**config.mk**
```make
export PLATFORM = asap7
export DESIGN_NAME = uart_tx_engine_flat
export DESIGN_NICKNAME = d
export VERILOG_FILES = /design/src/rtl/uart_pkg.sv /design/src/rtl/uart_tx_engine_if.sv /design/src/rtl/uart_tx_parity.sv /design/src/rtl/uart_tx_engine.sv /design/src/flat_wrapper.sv
export SDC_FILE = /design/constraint.sdc
export NUM_CORES = 1
export LEC_CHECK = 0
export ABC_AREA = 1
export BUFFER_PORTS_ARGS = -buffer_cell BUFx4_ASAP7_75t_R
export CAP_MARGIN = 20
export CELL_PAD_IN_SITES_DETAIL_PLACEMENT = 2
export CELL_PAD_IN_SITES_GLOBAL_PLACEMENT = 2
export CORE_MARGIN = 1.2
export CORE_UTILIZATION = 33
export CORNER = BC
export DETAILED_ROUTE_END_ITERATION = 8
export PLACE_DENSITY = 0.81
export SLEW_MARGIN = 20
export SYNTH_ARGS = -nofsm -noshare
export SYNTH_HDL_FRONTEND = slang
export SYNTH_SLANG_ARGS = --single-unit
export TNS_END_PERCENT = 50
```
**constraint.sdc**
```tcl
# times in ps, capacitances in fF
create_clock -name CLK -period 170 [get_ports CLK]
set_clock_uncertainty 10 [all_clocks]
set_input_delay 25.5 -clock CLK [delete_from_list [all_inputs] [get_ports CLK]]
set_output_delay 25.5 -clock CLK [all_outputs]
set_load 0.5 [all_outputs]
```
**src/rtl/uart_pkg.sv**
```systemverilog
// uart_pkg: shared FSM states, parity-type codes and DATA_W limits for the UART TX engine
package uart_pkg;
  typedef enum logic [2:0] {IDLE, START, DATA, PARITY, STOP1, STOP2} uart_state_e;
  localparam logic PAR_EVEN = 1'b0;
  localparam logic PAR_ODD = 1'b1;
  localparam int DATA_W_MIN = 5;
  localparam int DATA_W_MAX = 9;
endpackage

```
**src/rtl/uart_tx_engine_if.sv**
```systemverilog
// uart_tx_engine_if: host-side handshake, frame options and line outputs of the UART TX engine
interface uart_tx_engine_if #(parameter int DATA_W = 8);
  logic transmit;
  logic [DATA_W-1:0] TX_DATA;
  logic par_EN;
  logic par_TYP;
  logic stop2;
  logic ready;
  logic busy;
  logic done;
  logic TX_OUT;
  modport master (output transmit, TX_DATA, par_EN, par_TYP, stop2, input ready, busy, done, TX_OUT);
  modport slave (input transmit, TX_DATA, par_EN, par_TYP, stop2, output ready, busy, done, TX_OUT);
endinterface

```
**src/rtl/uart_tx_parity.sv**
```systemverilog
// uart_tx_parity: reduction-XOR parity with even/odd select
module uart_tx_parity
  import uart_pkg::*;
#(
  parameter int DATA_W = 8
) (
  input  logic [DATA_W-1:0] data,
  input  logic              typ,
  output logic              p
);
  assign p = (typ == PAR_ODD) ? ~^data : ^data;
endmodule

```
**src/rtl/uart_tx_engine.sv**
```systemverilog
// uart_tx_engine: tick-paced UART serialiser (start, DATA_W bits LSB first, parity, 1/2 stop bits)
// Parity support is built only when UART_TX_PARITY_EN is defined.
module uart_tx_engine
  import uart_pkg::*;
#(
  parameter int DATA_W = 8
) (
  input logic CLK,
  input logic RST,
  input logic TX_tick,
  uart_tx_engine_if.slave bus
);
  localparam int CW = $clog2(DATA_W);
  localparam logic [CW-1:0] LAST = CW'(DATA_W - 1);
  uart_state_e state_q, state_d;
  logic pend_q, pend_d, stop2_q, stop2_d, par_en_q, par_en_d, par_q, par_d;
  logic tx_q, tx_d, busy_q, busy_d, done_q, done_d;
  logic [DATA_W-1:0] shift_q, shift_d;
  logic [CW-1:0] cnt_q, cnt_d;
  logic accept, par_bit, par_en_in;
  assign bus.ready = (state_q == IDLE) && !pend_q;
  assign accept = bus.transmit && bus.ready;
  assign bus.busy = busy_q;
  assign bus.done = done_q;
  assign bus.TX_OUT = tx_q;
`ifdef UART_TX_PARITY_EN
  uart_tx_parity #(.DATA_W(DATA_W)) u_parity (.data(bus.TX_DATA), .typ(bus.par_TYP), .p(par_bit));
  assign par_en_in = bus.par_EN;
`else
  logic unused_par;
  assign unused_par = bus.par_EN ^ bus.par_TYP;
  assign par_bit = 1'b0;
  assign par_en_in = 1'b0;
`endif
  always_comb begin
    state_d = state_q;
    pend_d = pend_q | accept;
    shift_d = accept ? bus.TX_DATA : shift_q;
    cnt_d = cnt_q;
    done_d = 1'b0;
    par_en_d = accept ? par_en_in : par_en_q;
    par_d = accept ? par_bit : par_q;
    stop2_d = accept ? bus.stop2 : stop2_q;
    case (state_q)
      IDLE: if (TX_tick && pend_q) begin
        state_d = START;
        pend_d = 1'b0;
      end
      START: if (TX_tick) begin
        state_d = DATA;
        cnt_d = '0;
      end
      DATA: if (TX_tick) begin
        if (cnt_q == LAST) state_d = par_en_q ? PARITY : STOP1;
        else begin
          cnt_d = cnt_q + 1'b1;
          shift_d = shift_q >> 1;
        end
      end
      PARITY: if (TX_tick) state_d = STOP1;
      STOP1: if (TX_tick) begin
        state_d = stop2_q ? STOP2 : IDLE;
        done_d = !stop2_q;
      end
      STOP2: if (TX_tick) begin
        state_d = IDLE;
        done_d = 1'b1;
      end
      default: state_d = IDLE;
    endcase
    busy_d = pend_d || (state_d != IDLE);
    // line value is registered for the state being entered, so it moves on the tick edge
    tx_d = (state_d == START) ? 1'b0 : (state_d == DATA) ? shift_d[0] : (state_d == PARITY) ? par_q : 1'b1;
  end
  always_ff @(posedge CLK) begin
    if (RST) begin
      state_q <= IDLE;
      pend_q <= 1'b0;
      shift_q <= '0;
      cnt_q <= '0;
      par_en_q <= 1'b0;
      par_q <= 1'b0;
      stop2_q <= 1'b0;
      tx_q <= 1'b1;
      busy_q <= 1'b0;
      done_q <= 1'b0;
    end else begin
      state_q <= state_d;
      pend_q <= pend_d;
      shift_q <= shift_d;
      cnt_q <= cnt_d;
      par_en_q <= par_en_d;
      par_q <= par_d;
      stop2_q <= stop2_d;
      tx_q <= tx_d;
      busy_q <= busy_d;
      done_q <= done_d;
    end
  end
endmodule

```
**src/flat_wrapper.sv**
```systemverilog
// flat-port wrapper written by rule: the top's interface ports become plain ports
module uart_tx_engine_flat import uart_pkg::*;
#(
  parameter int DATA_W = 8
)
  (CLK, RST, TX_tick, bus_transmit, bus_TX_DATA, bus_par_EN, bus_par_TYP, bus_stop2, bus_ready, bus_busy, bus_done, bus_TX_OUT);
  uart_tx_engine_if #(.DATA_W(DATA_W)) bus_i ();
  input logic CLK;
  input logic RST;
  input logic TX_tick;
  input wire logic [$bits(bus_i.transmit)-1:0] bus_transmit;
  input wire logic [$bits(bus_i.TX_DATA)-1:0] bus_TX_DATA;
  input wire logic [$bits(bus_i.par_EN)-1:0] bus_par_EN;
  input wire logic [$bits(bus_i.par_TYP)-1:0] bus_par_TYP;
  input wire logic [$bits(bus_i.stop2)-1:0] bus_stop2;
  output wire logic [$bits(bus_i.ready)-1:0] bus_ready;
  output wire logic [$bits(bus_i.busy)-1:0] bus_busy;
  output wire logic [$bits(bus_i.done)-1:0] bus_done;
  output wire logic [$bits(bus_i.TX_OUT)-1:0] bus_TX_OUT;
  assign bus_i.transmit = bus_transmit;
  assign bus_i.TX_DATA = bus_TX_DATA;
  assign bus_i.par_EN = bus_par_EN;
  assign bus_i.par_TYP = bus_par_TYP;
  assign bus_i.stop2 = bus_stop2;
  assign bus_ready = bus_i.ready;
  assign bus_busy = bus_i.busy;
  assign bus_done = bus_i.done;
  assign bus_TX_OUT = bus_i.TX_OUT;
  uart_tx_engine #(.DATA_W(DATA_W)) u_core (.CLK(CLK), .RST(RST), .TX_tick(TX_tick), .bus(bus_i));
endmodule
```
## Yosys cells after proc, flatten, opt, wreduce, memory -nomap -nowiden

Cells that the tools add are included.
W data, S select, Z words.

- Logic and storage cells: 57
- Output and inout port bits: 4
- Register bits: 19
- Input port bits: 15

- Equality and inequality tests: 12
- Add/sub/neg operators: 1
- Reductions and logical operators: 10
- Multiplexer cells: 25
- Bitwise operators: 1

Operators with widths:

| operator | number |
|---|---|
| $mux W3 | 11 |
| $mux W8 | 4 |
| $pmux W3 S6 | 1 |
| $eq A3 B2 Y1 const B | 4 |
| $eq A3 B3 Y1 const B | 3 |
| $mux W1 | 7 |
| $eq A3 B1 Y1 const B | 2 |
| $ne A2 B2 Y1 const B | 3 |
| $pmux W3 S2 | 1 |
| $reduce_and A4 Y1 | 1 |
| $add A3 B1 Y3 const B | 1 |
| $logic_and A1 B1 Y1 | 3 |
| $logic_not A3 Y1 | 1 |
| $reduce_bool A3 Y1 | 1 |
| $logic_not A1 Y1 | 2 |
| $pmux W1 S2 | 1 |
| $reduce_bool A2 Y1 | 1 |
| $logic_or A1 B1 Y1 | 1 |
| $or A1 B1 Y1 | 1 |

## Logic depth before layout (Yosys ltp)

Gate-level depths: netlist of run 1.

- Depth after elaboration: 9
- Gate-level depth with buffers: 8
- Gate-level depth less buffers: 7

## Worst setup path after synthesis of run 1

Ideal clock, no wire load.

- Kind: flip-flop to flip-flop
- Start point: register u_core.state_q[0]
- End point: register u_core.shift_q[0]
- Period minus slack after synthesis: 183.9 ps
- Path slack: -13.9 ps
- Arrival time: 158.7 ps
- Path buffers: 1
- Stages on the path, launching flop included: 8
- Library setup time: 15.2 ps
- Cell sequence: DFFHQNx1 -> NAND2x2 -> NOR2x2 -> NAND3x2 -> INVx4 -> BUFx12f -> NAND2x1 -> AND3x2

- Longest elaborated chain between the ends: 7

RTL lines:

| what | RTL line | source |
|---|---|---|
| from (decl) | uart_tx_engine.sv:15 | `uart_state_e state_q, state_d;` |
| from (signal assigned) | uart_tx_engine.sv:88 | `state_q <= state_d;` |
| $logic_not A3 Y1 | uart_tx_engine.sv:21 | `assign bus.ready = (state_q == IDLE) && !pend_q;` |
| $logic_and A1 B1 Y1 | uart_tx_engine.sv:21 |  |
| $logic_and A1 B1 Y1 | uart_tx_engine.sv:22 | `assign accept = bus.transmit && bus.ready;` |
| $mux W8 | uart_tx_engine.sv:38 | `shift_d = accept ? bus.TX_DATA : shift_q;` |
| $mux W8 | uart_tx_engine.sv:54 | `if (cnt_q == LAST) state_d = par_en_q ? PARITY : STOP1;` |
| $mux W8 | uart_tx_engine.sv:53 | `DATA: if (TX_tick) begin` |
| $mux W8 (*) | uart_tx_engine.sv:44 | `case (state_q)` |
| to (signal assigned) | uart_tx_engine.sv:90 | `shift_q <= shift_d;` |
| to (decl) | uart_tx_engine.sv:18 | `logic [DATA_W-1:0] shift_q, shift_d;` |

Every way passes the cells marked *; elsewhere a longest branch is shown, timed or not.
A chain may end at the register's enable or synchronous reset.

## Worst setup path after layout of run 1

- Start point: register u_core.state_q[1]
- End point: register u_core.cnt_q[1]

- Longest elaborated chain between the ends: 3

RTL lines:

| what | RTL line | source |
|---|---|---|
| $eq A3 B2 Y1 / $eq A3 B1 Y1 (equally long branches) | uart_tx_engine.sv:44 |  |
| $ne A2 B2 Y1 (no line) / $reduce_bool A2 Y1 (equally long branches) | -- |  |
| $reduce_and A4 Y1 (no line) | -- |  |
| to (signal assigned) | uart_tx_engine.sv:91 | `cnt_q <= cnt_d;` |
| to (decl) | uart_tx_engine.sv:19 | `logic [CW-1:0] cnt_q, cnt_d;` |

Several ways; a longest one is shown, not always the timed one.

==> results.tsv, run 1 <==
metric	value	unit
outcome	finished with violations	
violations	setup timing	
clk_latency	37	ps
vias	1165	
period_share	101	%
port_buffers	16	
hold_viol_final	0	
combPwrFrac	32.0	%
grt_pass1_vias	1280	
hold_class	in -> reg	
pwr-share-seq	41.6	%
fmax	5.80	GHz
path_class	reg -> reg	
syn_to_final_growth	35.5	%
setup_slack	-2.36	ps
final_core_util	46.4	%
crit_path_start_kind	flip-flop	
synth_fa_ha_area_share	0	%
coreArea	46.3	µm²
synth_comb_area_leader	simple AND/OR/NAND/NOR gates	
place_hpwl	274	µm
path_delay_family	simple AND/OR/NAND/NOR gates	
drv_cap	0	
period_needed	172	ps
grt_max_degree	12	
crit_path_top_delay_cell	DFFHQNx1	
h-tree-depth	1	
dr_wl_m4	17	µm
antenna_cells	0	
max_stage_delay	43	ps
clock_path_buffers	2	
start_util	34.2	%
cts_tree	done	
rsz0062_at_grt	yes	
arrival	187	ps
worst_pin_slew	42.5	ps
firstDrtPassIters	2	
nNetsFinal	179	
ys_seq_elements	19	
rows	25	
worstPathMaxFanout	6	
setup_viol	6	
slew-limit-headroom	86.7	%
io_pins	19	
clkSinkCount	19	
wl_m2	137	µm
crit_chain	BUFx6f > BUFx12f > NOR2x2 > NAND3x2 > INVx4 > OR3x1 > AOI21x1	
die_area	87.0	µm²
p_leak	0.0146	µW
cts_buffers	3	
min-delay-start	bus_stop2	
wl_m3	214	µm
timing.rr.start	u_core.state_q[1]	
synth_area	15.8	µm²
dpl_worst_slack	-1.30	ps
synth.avg_cell_area	0.130	µm²
synth_compound_area_share	24.0	%
slew_viol_final	0	
synthSimpleGateAreaFrac	29.6	%
drt_iter0_drc	19	
fillers	283	
layout_common_cells	INVx1, DFFHQNx1, BUFx3	
syn_inst	122	
yosys_warnings	1	
postRouteAntennaNets	0	
synth_fp_nets	137	
dieWidth	9.33	µm
crit_buf_inv	3	
gr-total-overflow	0	
ys_types	30	
required	185	ps
setup.worst_path.end_class	flip-flop	
via_per_inst	5.47	
drc	0	
clkTransAtPathRegs	29	ps
grtUsageTotal	5.52	%
p_sw	143	µW
worstSetupStartpoint	u_core.state_q[1]	
whs	3.74	ps
seq_area_frac_synth	35.0	%
drive_gt1_share	45.4	%
wl	377	µm
cts_root_buffer	BUFx2	
setup-tns-final	-9.40	ps
gp_congestion	0.475	
die_h	9.33	µm
clock_power_share	26.4	%
wire_per_inst	1.77	µm
synth_xor_xnor_area_share	1.01	%
vdd_ir_drop_max	3.68	mV
grt_pass1_wl	611	µm
power_density	21800	nW/µm²
p_int	325	µW
sw_frac_of_total	30.5	%
repair_timing:
action / 4_1_cts / 5_1_grt
pin swaps: 5 / 7
endpoints found under the setup margin: 2 / 14
hold buffers: 5 / 0
resized for setup: 3 / 5
endpoints found under the hold margin: 5 / 0
setup buffers: 4 / 3
metal layers:
| layer | track usage, % | part of all wire (%) | up-vias |
|---|---|---|---|
| M1 | - | - | 475 |
| M2 | 10.5 | 36 | 639 |
| M3 | 13.1 | 57 | 37 |
| M4 | 1.40 | 4.5 | 12 |
| M5 | 1.31 | 2.1 | 2 |
| M6 | 0 | 0 | 0 |
| M7 | 0 | 0 | - |
power groups by stage:
stage	sequential, µW	combinational [µW]	clock (µW)
3_3_place_gp	201	131	0
3_5_place_dp	201	135	0
4_1_cts	194	141	124
2_1_floorplan	202	93.3	0
6_report	195	150	124
5_1_grt	196	157	129
cells by family after synthesis:
kind of cell,Yosys count
compound gates,32
xor+xnor,1
buf+inv,26
flops,19
simple gates,44
stage by stage:
| stage | total power, µW | area, µm² | instances |
|---|---|---|---|
| after floorplan | 295 | 15.9 | 122 |
| after global placement | 332 | 19.8 | 198 |
| after detailed placement | 336 | 19.8 | 198 |
| after CTS | 459 | 21.0 | 210 |
| after global routing | 481 | 21.5 | 213 |
| final | 469 | 21.5 | 213 |
layout make-up:
cell class / count / area, µm² / share of cell area, %
Clock buffer: 4 / 0.452 / 2.11
Inverter: 21 / 1.02 / 4.76
Multi-Input combinational cell: 77 / 8.70 / 40.6
Sequential cell: 19 / 5.57 / 26.0
Tap cell: 50 / 1.46 / 6.79
Timing Repair Buffer: 42 / 4.26 / 19.8
flip-flops by register name (all words and copies together), names as in the netlist:
register / count
u_core.bus.TX_OUT: 1
u_core.bus.busy: 1
u_core.bus.done: 1
u_core.cnt_q: 3
u_core.pend_q: 1
u_core.shift_q: 8
u_core.state_q: 3
u_core.stop2_q: 1
cells in the mapped netlist, drive strengths merged:
cell type | instances | area share, %
NAND3 | 1 | 1.8
XOR2 | 1 | 1.0
AOI21 | 12 | 8.8
INV | 21 | 6.3
OA21 | 1 | 0.64
DFFHQN | 19 | 35
NOR3 | 2 | 2.0
AND3 | 3 | 1.7
AO21 | 3 | 1.7
OR2 | 2 | 1.1
NAND2 | 14 | 8.8
OA211 | 2 | 1.5
AOI22 | 5 | 4.6
AND2 | 7 | 4.2
BUF | 5 | 4.1
OAI21 | 8 | 5.9
AND5 | 1 | 0.74
AND4 | 2 | 1.3
OR3 | 2 | 1.1
NOR2 | 10 | 6.6
OAI22 | 1 | 0.92
path summary, 6_finish.rpt:
kind                     endpoint  slack, ps  cells past startpoint
setup / recovery  u_core.cnt_q[1]         -2                      7
hold / removal     u_core.stop2_q          4                      2
setup reg to reg  u_core.cnt_q[1]         -2                      7
hold reg to reg   u_core.cnt_q[2]         28                      1
Note: power is estimated with default switching activity, not from simulation.
==> run 2: changes to the inputs <==
--- a/config.mk
+++ b/config.mk
@@ -6,7 +6,7 @@
 export NUM_CORES = 1
 export LEC_CHECK = 0
 export ABC_AREA = 1
-export BUFFER_PORTS_ARGS = -buffer_cell BUFx4_ASAP7_75t_R
+export BUFFER_PORTS_ARGS = -buffer_cell BUFx2_ASAP7_75t_R
 export CAP_MARGIN = 20
 export CELL_PAD_IN_SITES_DETAIL_PLACEMENT = 2
 export CELL_PAD_IN_SITES_GLOBAL_PLACEMENT = 2
==> results.tsv, run 2 (synthesis gave the netlist of run 1 again) <==
metric	value	unit	change
drv_cap	0		unchanged
finalNonFillerCells	218		+2.3%
slew_viol_final	0		unchanged
setup.worst_path.end_class	flip-flop		
drc	0		unchanged
grtUsageTotal	5.09	%	-0.43 points
clock_path_buffers	2		unchanged
largest-register	u_core.shift_q		
grt_pass1_vias	1239		-3.2%
grt_pass1_wl	569	µm	-6.9%
max_stage_delay	50	ps	+7 ps
drive_gt1_share	47.0	%	+1.6 points
firstDrtPassIters	2		unchanged
power_density	20200	nW/µm²	-7.3%
clkSinkCount	19		unchanged
crit_buf_inv	2		-1
p_sw	136	µW	-4.7%
largest_reg_flops	8		unchanged
clk_latency	34	ps	-2 ps
h-tree-depth	1		unchanged
setup_viol	11		+5
gp_congestion	0.474		-0.21%
combPwrFrac	34.1	%	+2.1 points
setup-tns-final	-22.1	ps	-12.7 ps
worst_pin_slew	43.4	ps	+0.894 ps
path_delay_family	simple AND/OR/NAND/NOR gates		
gr-total-overflow	0		unchanged
syn_to_final_growth	33.0	%	
required	185	ps	about the same
hold_class	in -> reg		
sw_frac_of_total	32.0	%	+1.5 points
place_hpwl	256	µm	-6.5%
crit_path_start_kind	flip-flop		
pwr-share-seq	45.7	%	+4.1 points
hold_viol_final	0		unchanged
coreArea	46.3	µm²	unchanged
p_leak	0.0138	µW	-5.6%
slew-limit-headroom	86.4	%	-0.28 points
antenna_cells	0		unchanged
grt_max_degree	11		-1
postRouteAntennaNets	0		unchanged
drt_iter0_drc	8		-11
io_pins	19		unchanged
outcome	finished with violations		
wl	355	µm	-5.8%
arrival	190	ps	+2 ps
clock_power_share	20.2	%	-6.2 points
period_share	103	%	+1.5 points
setup_slack	-4.85	ps	-2.49 ps
rows	25		unchanged
fmax	5.72	GHz	-1.4%
layout_commonest_cell	BUFx2		
violations	setup timing		
placed_cell_area	19.5	µm²	-1.5%
final_core_util	45.5	%	-0.88 points
p_int	290	µW	-11%
period_needed	175	ps	+2.49 ps
die_h	9.33	µm	unchanged
vdd_ir_drop_max	3.09	mV	-16%
port_buffers	16		unchanged
cts_root_buffer	BUFx2		
rsz0062_at_grt	yes		
dieWidth	9.33	µm	unchanged
crit_path_top_delay_cell	DFFHQNx2		
clkTransAtPathRegs	24	ps	-5 ps
start_util	34.2	%	unchanged
wire_per_inst	1.63	µm	-8.0%
vias	1156		-0.77%
path_class	reg -> reg		
crit_chain	NAND2x2 > BUFx3 > NOR2x2 > NAND3x2 > INVx4 > OR3x1 > AOI21x1		
cts_tree	done		
reg_top3	u_core.shift_q x8, u_core.cnt_q x3, u_core.state_q x3		
via_per_inst	5.30		-3.0%
stdcell_area	21.1	µm²	-1.9%
cts_buffers	3		unchanged
numPlacedInstances	200		+1.0%
worstPathMaxFanout	5		-1
layout_common_cells	BUFx2, BUFx3, INVx1, DFFHQNx1, AOI21x1		
nNetsFinal	184		+2.8%
die_area	87.0	µm²	unchanged
-- run 2: changes by cell type in the layout (fill, tap and decap cells not counted), sizes merged --
cell,change
BUF,+5
-- run 2: timing repair --
item	CTS	global route
setup buffers	7	1
gates resized for setup	4	1
endpoints found under the setup margin	1	16
hold endpoints to repair	6	0
hold buffers	6	0
pin swaps	7	12
-- run 2: final timing paths --
check        slack, ps  cells after the start                end               from
min reg2reg         27                      1    u_core.cnt_q[2]    u_core.cnt_q[2]
max                 -5                      7    u_core.cnt_q[1]  u_core.state_q[2]
min                  6                      4  u_core.shift_q[5]     bus_TX_DATA[5]
max reg2reg         -5                      7    u_core.cnt_q[1]  u_core.state_q[2]
-- run 2: layout make-up --
cell class	instances	area, µm²
fillers	311	25.2
well taps	50	1.46
clock buffers	4	0.292
flip-flops and latches	19	5.57
inverters	21	1.02
multi-input cells	77	8.70
repair buffers	47	4.01
-- run 2: power groups by stage --
stage | Sequential (µW) | Clock (µW) | Combinational, µW
floorplan | 202 | 0 | 93.3
detailed placement | 202 | 0 | 128
global route | 195 | 94.2 | 152
finish | 195 | 86.0 | 145
CTS | 195 | 89.1 | 143
global placement | 201 | 0 | 126
-- run 2: worst register-to-register path, delay by kind of cell, from the launching register on --
family,cells,stage delay [ps]
and+or+nand+nor,4,68
buffers and inverters,2,29
AOI/OAI and AO/OA,1,9
DFF,1,50
-- run 2: metrics by stage --
step / power (µW) / worst slack, ps / hold WS, ps
detailed placement: 330 / -0.768 / 26.3
global route: 442 / -12.0 / 5.98
global placement: 327 / 1.62 / 26.2
finish: 426 / -4.85 / 6.44
floorplan: 295 / -8.62 / 19.6
CTS: 427 / -3.25 / 5.69
-- run 2: routing by layer --
metal  GRT usage [%]  wire length, µm
M5              1.50               12
M6                 0                0
M2              10.3              140
M3              11.4              189
M7                 0                0
M4              1.26               12
==> run 3: changes to the inputs <==
--- a/config.mk
+++ b/config.mk
@@ -15,6 +15,7 @@
 export CORNER = BC
 export DETAILED_ROUTE_END_ITERATION = 8
 export PLACE_DENSITY = 0.81
+export SKIP_LAST_GASP = 1
 export SLEW_MARGIN = 20
 export SYNTH_ARGS = -nofsm -noshare
 export SYNTH_HDL_FRONTEND = slang
==> results.tsv, run 3 (synthesis gave the netlist of run 1 again) <==
metric	value	unit	change
outcome	finished with violations		
violations	setup timing		
drt_iter0_drc	0		-8
drive_gt1_share	46.7	%	-0.32 points
clk_latency	34	ps	about the same
h-tree-depth	1		unchanged
wl	358	µm	+0.85%
clkTransAtPathRegs	24	ps	about the same
setup_slack	-5.56	ps	-0.705 ps
wire_per_inst	1.65	µm	+1.3%
clock_path_buffers	2		unchanged
setup_viol	11		unchanged
layout_commonest_cell	BUFx2		
firstDrtPassIters	1		-1
die_h	9.33	µm	unchanged
arrival	190	ps	about the same
cts_root_buffer	BUFx2		
nNetsFinal	183		-0.54%
drc	0		unchanged
syn_to_final_growth	32.5	%	
gp_congestion	0.474		unchanged
hold_class	in -> reg		
layout_common_cells	BUFx2, BUFx3, INVx1, DFFHQNx1, AOI21x1		
wl_m2	144	µm	+2.9%
period_needed	176	ps	+0.705 ps
worstPathMaxFanout	3		-2
dieWidth	9.33	µm	unchanged
worst_pin_slew	46.0	ps	+2.54 ps
rsz0062_at_grt	yes		
reg_top3	u_core.shift_q x8, u_core.cnt_q x3, u_core.state_q x3		
coreArea	46.3	µm²	unchanged
rows	25		unchanged
io_pins	19		unchanged
path_class	reg -> reg		
placed_cell_area	19.5	µm²	unchanged
gr-total-overflow	0		unchanged
clkSinkCount	19		unchanged
stdcell_area	21.0	µm²	-0.35%
grt_pass1_vias	1248		+0.73%
grt_max_degree	11		unchanged
largest-register	u_core.shift_q		
antenna_cells	0		unchanged
cts_tree	done		
drv_cap	0		unchanged
timing.rr.end	u_core.bus.busy		
setup.worst_path.end_class	flip-flop		
vias	1172		+1.4%
min-delay-start	bus_TX_DATA[5]		
p_leak	0.0138	µW	-0.16%
reg2reg_depth	7		unchanged
slew-limit-headroom	85.6	%	-0.79 points
place_hpwl	256	µm	unchanged
start_util	34.2	%	unchanged
grtUsageTotal	5.22	%	+0.13 points
worstHoldEndpoint	u_core.shift_q[5]		
min_path_cells	4		unchanged
port_buffers	16		unchanged
required	185	ps	about the same
dr_wl_m4	13	µm	+8.3%
crit_path_start_kind	flip-flop		
postRouteAntennaNets	0		unchanged
cts_buffers	3		unchanged
via_per_inst	5.40		+1.9%
period_share	103	%	+0.41 points
r2r_setup_slack	-6	ps	about the same
hold_viol_final	0		unchanged
slew_viol_final	0		unchanged
fmax	5.70	GHz	-0.40%
power_density	20200	nW/µm²	about the same
finalPower	424	µW	-0.33%
largest_reg_flops	8		unchanged
timing.rr.start	u_core.state_q[2]		
die_area	87.0	µm²	unchanged
wl_m3	187	µm	-1.1%
grt_pass1_wl	577	µm	+1.4%
vdd_ir_drop_max	3.09	mV	-0.11%
run 3: cell types whose count changed in the layout (fill, tap and decap cells not counted):
| cell | change |
|---|---|
| BUFx6f | +1 |
| BUFx4f | -1 |
| BUFx3 | -2 |
| BUFx2 | +1 |
run 3: final cells by class:
class | instances | area (µm²)
Inverter | 21 | 1.02
Sequential cell | 19 | 5.57
Fill cell | 317 | 25.3
Tap cell | 50 | 1.46
Multi-Input combinational cell | 77 | 8.70
Timing Repair Buffer | 46 | 3.94
Clock buffer | 4 | 0.292
run 3: metal layers:
metal  global-route usage, %  vias to the layer above  share of wire [%]
M1                         -                      483                  -
M2                      10.3                      643                 40
M3                      11.6                       28                 52
M4                      1.63                       18                3.6
M5                      1.60                        0                3.6
M6                         0                        0                  0
M7                         0                        -                  0
run 3: worst max-delay path by stage:
stage | from | end | slack [ps]
global route | u_core.state_q[2] | u_core.cnt_q[1] | -11
CTS | u_core.state_q[2] | u_core.cnt_q[1] | -3
finish | u_core.state_q[2] | u_core.bus.busy | -6
global placement | u_core.state_q[0] | u_core.shift_q[1] | 2
detailed placement | u_core.state_q[2] | u_core.shift_q[1] | -0.8
floorplan | u_core.state_q[0] | u_core.shift_q[0] | -9
run 3: critical path, stage by stage, from the launching register on:
cell,delay (ps)
DFFHQNx2,49
BUFx3,18
BUFx3,13
AND4x1,26
AOI21x1,10
NAND2x1,17
NOR2x1,12
AOI21x1,9
run 3: power by group:
group | switching, µW | internal [µW] | leakage, µW
Combinational | 74.4 | 70.3 | 0.0105
Clock | 53.7 | 31.5 | 0.000174
Sequential | 7.98 | 187 | 0.00315
Total | 136 | 288 | 0.0138
run 3: what timing repair did:
action,4_1_cts,5_1_grt
setup buffers,7,0
endpoints found under the hold margin,6,0
pin swaps,6,5
setup endpoints to repair,1,16
hold buffers,6,0
gates resized for setup,2,2
gates cloned,0,0
run 3: per-stage QoR:
step / setup slack, ps / setup TNS, ps / cells / hold slack (ps) / util (%)
5_1_grt: -11.0 / -119 / 217 / 5.50 / 45.3
4_1_cts: -3.47 / -17.2 / 217 / 5.69 / 45.2
6_report: -5.56 / -34.9 / 217 / 6.65 / 45.3
3_5_place_dp: -0.768 / -2.85 / 200 / 26.3 / 42.2
2_1_floorplan: -8.62 / -27.5 / 122 / 19.6 / -
3_3_place_gp: 1.62 / 0 / 200 / 26.2 / 42.2
